## src/rtl/div_16x8_signed_seq.sv

```systemverilog
// Signed sequential divider: a (MAC_OUT_WIDTH) / b (MAC_IN_WIDTH), truncating, radix-2 restoring.
// Latency: MAC_OUT_WIDTH enabled edges after accept; divide-by-zero and MIN/-1 overflow finish on the accept edge.
// Backpressure: result held in DONE until i_ready; o_ready only in IDLE; i_en_ff=0 freezes everything.
// Ports: i_clk/i_rst (sync, active-high), i_en_ff clock enable,
//        i_valid/o_ready + a,b request; o_valid/i_ready + quo,rem,o_div0,o_ovf result.
module div_16x8_signed_seq #(
  parameter int MAC_IN_WIDTH  = 8,
  parameter int MAC_OUT_WIDTH = MAC_IN_WIDTH * 2
) (
  input  logic                     i_clk,
  input  logic                     i_rst,
  input  logic                     i_en_ff,
  input  logic                     i_valid,
  output logic                     o_ready,
  input  logic [MAC_OUT_WIDTH-1:0] a,
  input  logic [MAC_IN_WIDTH-1:0]  b,
  output logic                     o_valid,
  input  logic                     i_ready,
  output logic [MAC_OUT_WIDTH-1:0] quo,
  output logic [MAC_IN_WIDTH-1:0]  rem,
  output logic                     o_div0,
  output logic                     o_ovf
);

  localparam int NW = MAC_OUT_WIDTH;
  localparam int DW = MAC_IN_WIDTH;
  localparam int CW = $clog2(NW);
  localparam logic [NW-1:0] QMAX = {1'b0, {(NW-1){1'b1}}};
  localparam logic [NW-1:0] QMIN = {1'b1, {(NW-1){1'b0}}};
  localparam logic [CW-1:0] LAST = CW'(NW - 1);

  typedef enum logic [1:0] {S_IDLE, S_CALC, S_DONE} state_t;

  state_t          r_state;
  state_t          w_state_nxt;
  logic [CW-1:0]   r_cnt;
  logic [NW-1:0]   r_num;    // |a| shifting out MSB-first, quotient bits shifting in
  logic [DW-1:0]   r_part;   // partial remainder
  logic [DW-1:0]   r_den;    // |b|
  logic            r_neg_q;
  logic            r_neg_r;
  logic [NW-1:0]   r_quo;
  logic [DW-1:0]   r_rem;
  logic            r_div0;
  logic            r_ovf;

  logic            w_accept;
  logic            w_last;
  logic            w_b_zero;
  logic            w_ovf_case;
  logic [NW-1:0]   w_abs_a;
  logic [DW-1:0]   w_abs_b;
  logic [DW:0]     w_shift;
  logic            w_ge;
  logic [DW-1:0]   w_diff;
  logic [DW-1:0]   w_part_nxt;
  logic [NW-1:0]   w_num_nxt;
  logic [NW-1:0]   w_quo_fin;
  logic [DW-1:0]   w_rem_fin;

  // Magnitudes are held unsigned, so the most negative inputs map exactly
  // (0x8000 -> 32768, 0x80 -> 128) without needing an extra bit.
  assign w_abs_a    = a[NW-1] ? (~a + 1'b1) : a;
  assign w_abs_b    = b[DW-1] ? (~b + 1'b1) : b;
  assign w_b_zero   = (b == '0);
  assign w_ovf_case = (a == QMIN) && (b == '1);

  // One restoring step. The partial remainder is always < |b| <= 2^(DW-1),
  // so the difference fits in DW bits and the modular subtract is exact.
  assign w_shift    = {r_part, r_num[NW-1]};
  assign w_ge       = (w_shift >= {1'b0, r_den});
  assign w_diff     = w_shift[DW-1:0] - r_den;
  assign w_part_nxt = w_ge ? w_diff : w_shift[DW-1:0];
  assign w_num_nxt  = {r_num[NW-2:0], w_ge};
  assign w_quo_fin  = r_neg_q ? (~w_num_nxt + 1'b1) : w_num_nxt;
  assign w_rem_fin  = r_neg_r ? (~w_part_nxt + 1'b1) : w_part_nxt;

  always_comb begin
    w_state_nxt = r_state;
    o_ready     = 1'b0;
    o_valid     = 1'b0;
    w_accept    = 1'b0;
    w_last      = 1'b0;
    case (r_state)
      S_IDLE: begin
        o_ready = 1'b1;
        if (i_valid) begin
          w_accept    = 1'b1;
          w_state_nxt = (w_b_zero || w_ovf_case) ? S_DONE : S_CALC;
        end
      end
      S_CALC: begin
        if (r_cnt == LAST) begin
          w_last      = 1'b1;
          w_state_nxt = S_DONE;
        end
      end
      S_DONE: begin
        o_valid = 1'b1;
        if (i_ready) w_state_nxt = S_IDLE;
      end
      default: w_state_nxt = S_IDLE;
    endcase
  end

  always_ff @(posedge i_clk) begin
    if (i_rst) begin
      r_state <= S_IDLE;
    end else if (i_en_ff) begin
      r_state <= w_state_nxt;
    end
  end

  always_ff @(posedge i_clk) begin
    if (i_rst) begin
      r_cnt   <= '0;
      r_num   <= '0;
      r_part  <= '0;
      r_den   <= '0;
      r_neg_q <= 1'b0;
      r_neg_r <= 1'b0;
      r_quo   <= '0;
      r_rem   <= '0;
      r_div0  <= 1'b0;
      r_ovf   <= 1'b0;
    end else if (i_en_ff) begin
      if (w_accept) begin
        r_cnt   <= '0;
        r_num   <= w_abs_a;
        r_part  <= '0;
        r_den   <= w_abs_b;
        r_neg_q <= a[NW-1] ^ b[DW-1];
        r_neg_r <= a[NW-1];
        // Special cases publish their result on the accept edge itself.
        if (w_b_zero) begin
          r_quo  <= a[NW-1] ? QMIN : QMAX;
          r_rem  <= '0;
          r_div0 <= 1'b1;
          r_ovf  <= 1'b0;
        end else if (w_ovf_case) begin
          r_quo  <= QMAX;
          r_rem  <= '0;
          r_div0 <= 1'b0;
          r_ovf  <= 1'b1;
        end
      end else if (r_state == S_CALC) begin
        r_cnt  <= r_cnt + 1'b1;
        r_num  <= w_num_nxt;
        r_part <= w_part_nxt;
        if (w_last) begin
          r_quo  <= w_quo_fin;
          r_rem  <= w_rem_fin;
          r_div0 <= 1'b0;
          r_ovf  <= 1'b0;
        end
      end
    end
  end

  assign quo    = r_quo;
  assign rem    = r_rem;
  assign o_div0 = r_div0;
  assign o_ovf  = r_ovf;

endmodule

```

## config.mk

```make
export PLATFORM = ihp-sg13g2
export DESIGN_NAME = div_16x8_signed_seq
export DESIGN_NICKNAME = d
export VERILOG_FILES = /design/src/rtl/div_16x8_signed_seq.sv
export SDC_FILE = /design/constraint.sdc
export NUM_CORES = 1
export LEC_CHECK = 0
export ABC_AREA = 1
export BUFFER_PORTS_ARGS = -buffer_cell sg13g2_buf_4
export CAP_MARGIN = 20
export CORE_ASPECT_RATIO = 0.75
export CORE_MARGIN = 20
export CORE_UTILIZATION = 55
export CTS_CLUSTER_SIZE = 5
export DETAILED_ROUTE_END_ITERATION = 16
export PLACE_DENSITY_LB_ADDON = 0.15
export SYNTH_ARGS = -nofsm -noshare
export SYNTH_HDL_FRONTEND = slang
export SYNTH_SLANG_ARGS = --single-unit
```

## constraint.sdc

```tcl
create_clock -name i_clk -period 4.7 [get_ports i_clk]
set_clock_uncertainty 0.05 [all_clocks]
set_input_delay 0.705 -clock i_clk [delete_from_list [all_inputs] [get_ports i_clk]]
set_output_delay 0.705 -clock i_clk [all_outputs]
set_load 0.05 [all_outputs]
```

---- Word level (Yosys, flattened, before mapping) ----
Index checks and enable logic that the tools add are counted.
storage, ports and cells
  register bits after elaboration ......... 66
  input port bits ......................... 29
  output and inout bits ................... 28
  word-level logic and storage cells ...... 83
cells by class
  add/subtract/negate cells ............... 6
  order comparisons ....................... 1
  equal/unequal tests ..................... 9
  mux-type cells .......................... 41
  bitwise operators ....................... 5
  reduce and logical (&&, ||, !) cells .... 10
operator list
  kind                     number
  $mux W16                 10
  $mux W8                  10
  $add A16 B1 Y16 const B  2
  $not A16 Y16             2
  $add A8 B1 Y8 const B    2
  $eq A16 B16 Y1 const B   1
  $not A8 Y8               2
  $mux W1                  14
  $ge A9 B8 Y1             1
  $eq A8 B8 Y1 const B     1
  $logic_not A8 Y1         1
  $mux W2                  4
  $mux W4                  2
  $reduce_and A4 Y1        2
  $sub A8 B8 Y8            1
  $ne A2 B2 Y1 const B     3
  $pmux W2 S3              1
  $add A4 B1 Y4 const B    1
  $eq A4 B4 Y1 const B     1
  $reduce_and A2 Y1        2
  $reduce_bool A2 Y1       2
  $ne A3 B1 Y1 const B     1
  $eq A2 B1 Y1 const B     1
  $eq A2 B2 Y1 const B     1
  4 further kinds          4

---- Logic depth before layout (Yosys ltp) ----
Gate-level depths: netlist of run 1.
  depth in word-level cells ............... 8
  depth in mapped cells ................... 26
  depth with buffers taken out ............ 26

---- Least setup slack after synthesis of run 1 ----
OpenSTA, ideal clock, no wires.
  path type ............................... input -> register
  start ................................... input port a[0]
  end ..................................... register r_quo[10], in the netlist quo[10]
  library setup time ...................... 0.124 ns
  arrival time ............................ 2.373 ns
  data required time ...................... 4.526 ns
  path slack .............................. 2.153 ns
  stages .................................. 18
  path buffers ............................ 1
  cell sequence ........................... or3_1 > or2_1 > nor3_1 > nand2b_1 > or2_1 > or2_1 > nor2_2 > inv_1 > nor3_1 > nand2b_1 > nor4_2 > a21oi_1 > nand2b_1 > inv_1 > nor2_2 > buf_2 > o21ai_1 > a21oi_1
between the ends
  word-level cells in the longest chain between the ends .. 4
RTL lines
  element                             RTL line  text
  start, declared                     15        input logic [MAC_OUT_WIDTH-1:0] a,
  $eq A16 B16 Y1                      66        assign w_ovf_case = (a == QMIN) && (b == '1);
  $logic_and A1 B1 Y1                 66
  $ne A3 B1 Y1 (no source line)       --
  $reduce_and A4 Y1 (no source line)  --
  end signal, assigned                136       r_quo <= a[NW-1] ? QMIN : QMAX;
  end signal, assigned                151       r_quo <= w_quo_fin;
  end, declared                       42        logic [NW-1:0] r_quo;
No other way between the ends.
A chain may end at the register's enable or synchronous reset.

---- Worst setup path in the final report of run 1 ----
  start ................................... input port a[0]
  end ..................................... register r_quo[14], in the netlist quo[14]
The elaborated chain is that of the path after synthesis.

==> results_tabular.tex, run 1 <==
\begin{tabular}{lr}
\hline
Metric & Value \\
\hline
\multicolumn{2}{l}{\textbf{Run status}} \\
\quad Outcome & finished with violations \\
\quad Violations in the final reports & max-fanout violations \\
\multicolumn{2}{l}{\textbf{Global routing}} \\
\quad Total global-route track usage & about 8.8\% \\
\quad Total grt overflow & 0 \\
\quad Number of antenna violations at the first check in global routing & 0 \\
\quad Maximum number of pins on one net before global-route repair & 17 \\
\quad First-pass GRT wire length & $\sim$25,000 um \\
\quad Number of global-route vias before repair & 4,043 \\
\multicolumn{2}{l}{\textbf{Floorplan}} \\
\quad Area of the die & 24,620 um2 \\
\quad Starting density of the core & between 50\% and 60\% \\
\quad Number of cell rows & 26 \\
\quad DIE HEIGHT & roughly 140 um \\
\quad Die boundary width & 174.6 um \\
\quad Num tapcells & 0 \\
\quad Top-level I/O count & 57 \\
\quad Area of the placeable core & 13,210 um2 \\
\multicolumn{2}{l}{\textbf{Placed design}} \\
\quad Count of input and output buffers & 56 \\
\quad HPWL after detailed placement & $\sim$12,000 um \\
\quad Worst Setup Slack post-DPL & 1655 ps \\
\quad Global placement routability congestion & 0.5140 \\
\multicolumn{2}{l}{\textbf{Layout}} \\
\quad Number of nets in the layout & 726 \\
\quad Flip-flop and latch area & 3233 um2 \\
\quad Ratio of cells with drive above 1 in the final layout & 13.68\% \\
\quad Number of fillers in the final layout & about 640 \\
\quad Synth-to-layout area growth & 24.05\% \\
\quad Commonest non-fill, non-tap cells in the layout & a21oi\_1 (81), nand2\_1 (80), inv\_1 (67), dfrbpq\_1 (66), tiehi (66) \\
\quad Area occupied by multi-input gates & $\sim$3700 um2 \\
\quad Most frequent standard cell in the layout excluding fill and tap cells & a21oi\_1 \\
\quad ANT cells & 0 \\
\multicolumn{2}{l}{\textbf{Setup path}} \\
\quad Required time of the critical path & 4870 ps \\
\quad Worst EP arrival & a little under 3000 ps \\
\quad Sort of element at the start of the critical path & input port \\
\quad Setup CP Type & in -> reg \\
\quad Cell chain of the critical path & buf\_4 > or3\_1 > or2\_1 > nor3\_1 > nand2b\_1 > or2\_1 > or2\_1 > nor2\_2 > inv\_1 > nor3\_1 > nand2b\_1 > nor4\_2 > a21oi\_1 > nand2b\_1 > inv\_1 > nor2\_2 > inv\_2 > buf\_1 > nand2\_1 > a21oi\_2 \\
\quad Crit path largest cell delay & 180 ps \\
\quad Endpoint kind of the worst setup timing path & flip-flop \\
\quad Biggest fanout along the worst timing path & 8 \\
\quad Crit path max-delay cell type & nor2\_2 \\
\multicolumn{2}{l}{\textbf{CTS}} \\
\quad Total number of clock tree sinks & 66 \\
\quad TritonCTS clock tree & done \\
\quad Post-cts hold buffer count & 0 \\
\quad Clock slew seen by the registers of the worst setup and hold paths & 30 ps \\
\quad H-tree depth reported by CTS & 4 \\
\quad Setup Fix Bufs, Post-CTS & 0 \\
\quad Clock root buffer & buf\_4 \\
\quad Clock latency on the worst-skew pair & 340 ps \\
\quad Max clock buf depth & 2 \\
\quad Number of gates resized after cts & 0 \\
\quad Total CTS buffers & 17 \\
\multicolumn{2}{l}{\textbf{Logic synthesis}} \\
\quad Share of the synthesized area in the top cell type & 43.25\% \\
\quad Most area-consuming cells after synthesis & dfrbpq\_1 (43\%), a21oi\_1 (9.8\%), nand2\_1 (7.8\%) \\
\quad Post-Syn Area per Cell & around 14 um2 \\
\quad YS warnings & 1 \\
\quad Area of the mapped netlist & 7475 um2 \\
\quad Synth cell types & 31 \\
\quad Largest area contributor in the netlist & dfrbpq\_1 \\
\quad Flop and latch count out of synthesis & 66 \\
\quad Synthesized instance count & between 500 and 600 \\
\quad Sequential cell area fraction in the yosys report & 43.25\% \\
\multicolumn{2}{l}{\textbf{Timing}} \\
\quad Final Hold Fails & 0 \\
\quad Min cycle time layout & 2739 ps \\
\quad Max-fanout violation count & 1 \\
\quad Setup total negative slack & 0 ps \\
\quad Slew at the pin closest to its max-slew limit & 277.3 ps \\
\quad Setup WS post-layout & 1961 ps \\
\quad Unrepaired setup endpoints after global routing & false \\
\quad Total of endpoints with negative setup slack in the final report & 0 \\
\quad Highest achievable clock rate & 365.2 MHz \\
\quad Relative slew slack & 88.94\% \\
\quad Number of pins exceeding their max-slew limit in the final report & 0 \\
\quad Share of the cycle needed by the critical path after routing & 58.27\% \\
\multicolumn{2}{l}{\textbf{Min path}} \\
\quad Class of the worst hold path & reg -> reg \\
\multicolumn{2}{l}{\textbf{Pwr}} \\
\quad Power density relative to cell area & $\sim$160 nW/um2 \\
\quad IR Drop Worst-Case VDD & 5.302 mV \\
\quad Leakage power figure & 296.4 nW \\
\quad Overall power of the completed layout & 1.474 mW \\
\multicolumn{2}{l}{\textbf{Route}} \\
\quad Wire per inst & approximately 22 um \\
\quad Remaining DRCs & 0 \\
\quad Total Wirelength & 15,510 um \\
\quad Post-route ant nets & 0 \\
\quad DRC marker count from the first detailed-route iteration & around 300 \\
\quad Via Count & about 4.0k \\
\quad DRT Pass-1 Iters & 4 \\
\quad Number of vias per cell after detailed routing & roughly 5.7 \\
\multicolumn{2}{l}{\textbf{Run}} \\
\quad Number of max-capacitance violations reported & 0 \\
\hline
\end{tabular}
[path summary, 6_finish.rpt]
path | to | startpoint | slack, ps | depth (start not counted)
worst max-delay path | quo[14] | a[0] | 1960 | 20
worst min-delay path | r_cnt[3] | r_cnt[3] | 240 | 2
worst max register to register | rem[7] | r_num[15] | 2010 | 25
worst min register to register | r_cnt[3] | r_cnt[3] | 240 | 2
[flip-flops by register name (all words and copies together), names as in the netlist]
signal / cells
r_neg_q: 1
rem: 8
quo: 16
r_cnt: 4
r_neg_r: 1
r_num: 16
r_state: 2
o_ovf: 1
r_den: 8
o_div0: 1
r_part: 8
[routing by layer]
layer   track usage (%)  vias up  wire length [um]  share of wire [%]
Metal1                -     2134                 -                  -
Metal5                0        -                40               0.26
Metal3            14.48      118              7357                 47
Metal2            21.39     1793              7500                 48
Metal4          0.05640        2               613                4.0
[worst max-delay path: cells and delay by family]
family                 cells  cell delay (ps)
AND/OR/NAND/NOR           13             1580
AO/OA/AOI/OAI              2              160
buffers and inverters      5              450
[final cells by class]
cell class | instances | share of cell area, %
multi-input combinational | 399 | 40.07
sequential | 66 | 34.87
timing repair buffer | 91 | 11.50
tie | 66 | 5.165
clock buffer | 17 | 4.226
inverter | 56 | 3.346
clock inverter | 14 | 0.8218
[cells in the mapped netlist (all sizes together)]
| master | n |
|---|---|
| nor2 | 62 |
| a22oi | 4 |
| nor3 | 14 |
| xnor2 | 21 |
| xor2 | 2 |
| a21o | 5 |
| nand2b | 10 |
| or3 | 1 |
| nand3b | 6 |
| nand4 | 7 |
| dfrbpq | 66 |
| nor2b | 4 |
| inv | 56 |
| a21oi | 83 |
| or2 | 3 |
| nand3 | 14 |
| and3 | 2 |
| buf | 27 |
| tiehi | 1 |
| nand2 | 92 |
| o21ai | 52 |
| a221oi | 15 |
| nor4 | 2 |
[power breakdown]
group / internal [mW] / total [mW] / switching, mW
registers: 0.792 / 0.806 / 0.0138
clock network: 0.265 / 0.438 / 0.172
logic: 0.0803 / 0.230 / 0.149
total: 1.14 / 1.47 / 0.335
[cell families (layout without fill, tap and decap cells)]
group	Yosys count	count (layout)	synth area share, %
AOI/OAI and AO/OA	159	159	20.87
other	1	66	0.09709
buffers and inverters	83	178	6.942
and+or+nand+nor	217	217	24.37
xor gates and xnor gates	23	23	4.466
DFF	66	66	43.25
[per-stage QoR]
stage / utilization [%] / hold WS, ps / area (um2) / instances
after floorplan: - / 214.6 / 7947 / 614
after global placement: 66.66 / 228.9 / 8805 / 678
after detailed placement: 66.66 / 230.6 / 8805 / 678
after CTS: 70.21 / 239.7 / 9273 / 709
after global routing: 70.21 / 250.6 / 9273 / 709
final: 70.21 / 238.7 / 9273 / 709
No activity file was read; power rests on OpenSTA's default activity.
==> run 2: changes to the inputs <==
CORE_UTILIZATION = 53   (was 55)
clock period = 2.5 ns   (was 4.7 ns; I/O delays follow)
==> run 2 against run 1 <==
Against the previous run: clock-buffer cell count unchanged; final area up 3.3%; utilization up 1.1 points; sequential share of layout area down 1.1 points; first-iteration DRC count down 28%; power up 93%; the run ends with max-fanout violations, negative setup slack unresolved; non-clock buffer count up 37; wire length up 7.1%; critical path depth up 3; cell count up 5.2%; register-to-register slack worse by 2000 ps.
==> results_tabular.tex, run 2 (synthesis gave the netlist of run 1 again) <==
\begin{tabular}{lr}
\hline
Metric & Value \\
\hline
\multicolumn{2}{l}{\textbf{CTS}} \\
\quad TritonCTS clock tree & done \\
\quad Clock slew seen by the registers of the worst setup and hold paths & 30 ps (about the same) \\
\quad Clock root buffer & buf\_4 \\
\quad Clock latency on the worst-skew pair & 330 ps (about the same) \\
\quad Total CTS buffers & 17 (unchanged) \\
\quad H-tree depth reported by CTS & 4 (unchanged) \\
\quad Total number of clock tree sinks & 66 (unchanged) \\
\quad Post-cts hold buffer count & 0 (unchanged) \\
\quad Max clock buf depth & 2 (unchanged) \\
\multicolumn{2}{l}{\textbf{Placed design}} \\
\quad HPWL after detailed placement & 12,820 um (+2.9\%) \\
\quad Global placement routability congestion & 0.5140 (unchanged) \\
\quad Count of input and output buffers & 56 (unchanged) \\
\multicolumn{2}{l}{\textbf{Timing}} \\
\quad Minimum hold slack & 181.2 ps (-57.53 ps) \\
\quad Total of endpoints with negative setup slack in the final report & 2 (+2) \\
\quad Unrepaired setup endpoints after global routing & true \\
\quad Min cycle time layout & 2530 ps \\
\quad Slew at the pin closest to its max-slew limit & 325.2 ps (+47.98 ps) \\
\quad Final Hold Fails & 0 (unchanged) \\
\quad Highest achievable clock rate & between 300 and 400 MHz \\
\quad Max-fanout violation count & 1 (unchanged) \\
\quad Relative slew slack & 87.03\% (-1.9 points) \\
\quad Number of pins exceeding their max-slew limit in the final report & 0 (unchanged) \\
\quad Share of the cycle needed by the critical path after routing & 101.2\% \\
\quad Setup WS post-layout & -29.58 ps (-1991 ps) \\
\multicolumn{2}{l}{\textbf{Pwr}} \\
\quad Power share of the sequential group & 53.3\% (-1.4 points) \\
\quad Power density relative to cell area & 296.7 nW/um2 (+87\%) \\
\quad Design internal power & 2.179 mW (+91\%) \\
\quad Leakage power figure & 289.7 nW (-2.3\%) \\
\quad Psw & 664.9 uW (+98\%) \\
\quad Overall power of the completed layout & 2.844 mW (+93\%) \\
\quad Clk network pwr share & 29.1\% (-0.6 points) \\
\quad IR Drop Worst-Case VDD & 4.959 mV (-6.5\%) \\
\quad Combinational cell fraction of total power & 17.6\% (+2.0 points) \\
\quad Switching part of the total & 23.38\% (+0.62 points) \\
\multicolumn{2}{l}{\textbf{Layout}} \\
\quad ANT cells & 0 (unchanged) \\
\quad Number of nets in the layout & 763 (+5.1\%) \\
\quad Number of fillers in the final layout & 692 (+8.6\%) \\
\quad Synth-to-layout area growth & 28.20\% \\
\quad Commonest non-fill, non-tap cells in the layout & nand2\_1 (79), a21oi\_1 (79), buf\_1 (67), tiehi (66), inv\_1 (65) \\
\quad Ratio of cells with drive above 1 in the final layout & 15.01\% (+1.3 points) \\
\multicolumn{2}{l}{\textbf{Setup path}} \\
\quad Setup CP Type & reg -> reg \\
\quad Sort of element at the start of the critical path & flip-flop \\
\quad Endpoint kind of the worst setup timing path & flip-flop \\
\quad Biggest fanout along the worst timing path & 4 (-4) \\
\quad Required time of the critical path & 2660 ps (-2210 ps) \\
\quad Count of cells along the worst register-to-register path & 23 (-8.0\%) \\
\quad Worst EP arrival & 2690 ps (-220 ps) \\
\multicolumn{2}{l}{\textbf{Floorplan}} \\
\quad Die boundary width & 177.1 um (+1.4\%) \\
\quad Number of cell rows & 26 (unchanged) \\
\quad Top-level I/O count & 57 (unchanged) \\
\quad Starting density of the core & 55.60\% (-0.99 points) \\
\quad DIE HEIGHT & 142.9 um (+1.3\%) \\
\quad Area of the placeable core & 13,440 um2 (+1.8\%) \\
\quad Num tapcells & 0 (unchanged) \\
\quad Area of the die & 25,300 um2 (+2.8\%) \\
\multicolumn{2}{l}{\textbf{Run status}} \\
\quad Outcome & finished with violations \\
\quad Violations in the final reports & max-fanout violations, negative setup slack \\
\multicolumn{2}{l}{\textbf{Min path}} \\
\quad Worst hold path cell count & 2 (unchanged) \\
\quad Class of the worst hold path & in -> reg \\
\multicolumn{2}{l}{\textbf{Route}} \\
\quad Number of vias per cell after detailed routing & 5.673 (-0.62\%) \\
\quad DRT Pass-1 Iters & 4 (unchanged) \\
\quad Remaining DRCs & 0 (unchanged) \\
\quad Wire length the detailed router placed on Metal2 & 8213 um (+9.5\%) \\
\quad Post-route ant nets & 0 (unchanged) \\
\quad WL Metal3 & 7735 um (+5.1\%) \\
\quad Wire per inst & 22.28 um (+1.8\%) \\
\quad DRC marker count from the first detailed-route iteration & 210 (-28\%) \\
\quad Total Wirelength & 16,620 um (+7.1\%) \\
\quad Metal4 WL & 670 um (+9.3\%) \\
\quad Via Count & 4,232 (+4.6\%) \\
\multicolumn{2}{l}{\textbf{Global routing}} \\
\quad Maximum number of pins on one net before global-route repair & 17 (unchanged) \\
\quad Total grt overflow & 0 (unchanged) \\
\quad First-pass GRT wire length & 26,320 um (+5.4\%) \\
\quad Total global-route track usage & 9.070\% (+0.31 points) \\
\quad Number of antenna violations at the first check in global routing & 0 (unchanged) \\
\quad Number of global-route vias before repair & 4,255 (+5.2\%) \\
\multicolumn{2}{l}{\textbf{Run}} \\
\quad Number of max-capacitance violations reported & 0 (unchanged) \\
\hline
\end{tabular}
## run 2: changes by cell type in the layout (fill, tap and decap cells not counted)
cell | before | now
a21oi_1 | 81 | 79
a21oi_2 | 2 | 4
buf_1 | 35 | 67
buf_2 | 0 | 5
dfrbpq_1 | 66 | 62
dfrbpq_2 | 0 | 4
inv_1 | 67 | 65
inv_2 | 3 | 5
nand2_1 | 80 | 79
nand2_2 | 12 | 13
nor3_1 | 12 | 11
nor3_2 | 2 | 3
## run 2: worst max-delay path: stages (launching register included)
cell and delay [ps]:
dfrbpq_2 190, inv_2 40, nor2_2 60, o21ai_1 130
nand2_2 60, nand2_2 50, nand2_2 40, nand2_2 60
nand2_2 40, nand2_2 70, nand2_2 40, nand3_1 90
nand3_1 100, buf_1 90, nand4_1 160, nor3_2 140
nand4_1 200, nor3_2 200, nand4_1 170, nand2_2 80
nand3_1 90, nand2_1 50, nand3_1 100, a21oi_2 100
## run 2: final timing paths
kind	from	endpoint	slack, ps
worst min-delay path	i_en_ff	r_neg_r	180
worst min register to register	r_cnt[2]	r_cnt[2]	240
worst max-delay path	r_den[1]	quo[15]	-30
worst max register to register	r_den[1]	quo[15]	-30
## run 2: area by class of cell
| cell class | instances | area [um2] | share of cell area (%) |
|---|---|---|---|
| multi-input cells | 399 | 3738 | 39.00 |
| clock inverters | 14 | 76.20 | 0.7952 |
| repair buffers | 128 | 1344 | 14.03 |
| inverters | 56 | 313.9 | 3.275 |
| tie cells | 66 | 479.0 | 4.998 |
| flip-flops and latches | 66 | 3241 | 33.81 |
| clock buffers | 17 | 391.9 | 4.089 |
## run 2: timing repair
action,in CTS,in global routing
endpoints found under the hold margin,0,0
gates resized for setup,0,11
pin swaps,1,11
setup endpoints to repair,1,5
setup buffers,1,25
## run 2: metal layers
layer	part of all wire, %	global-route usage, %	vias to the layer above
Metal4	4.0	0.05552	0
Metal5	0	0	-
Metal3	47	15.18	115
Metal2	49	21.90	1906
Metal1	-	-	2211
## run 2: stage by stage
stage	util, %	area (um2)	instances	TNS (ps)	setup WS, ps
after floorplan	-	7947	614	0	282.5
after global placement	66.14	8892	689	0	70.15
after detailed placement	66.14	8892	689	-34.38	-13.10
after CTS	69.68	9368	721	0	28.54
after global routing	71.28	9584	746	-1129	-252.2
final	71.28	9584	746	-53.93	-29.58
## run 2: power groups by stage
stage / clock [mW] / sequential (mW) / combinational, mW
global route: 0.885 / 1.52 / 0.555
finish: 0.827 / 1.52 / 0.500
CTS: 0.841 / 1.51 / 0.443
global placement: 0 / 1.53 / 0.426
floorplan: 0 / 1.53 / 0.289
detailed placement: 0 / 1.53 / 0.438
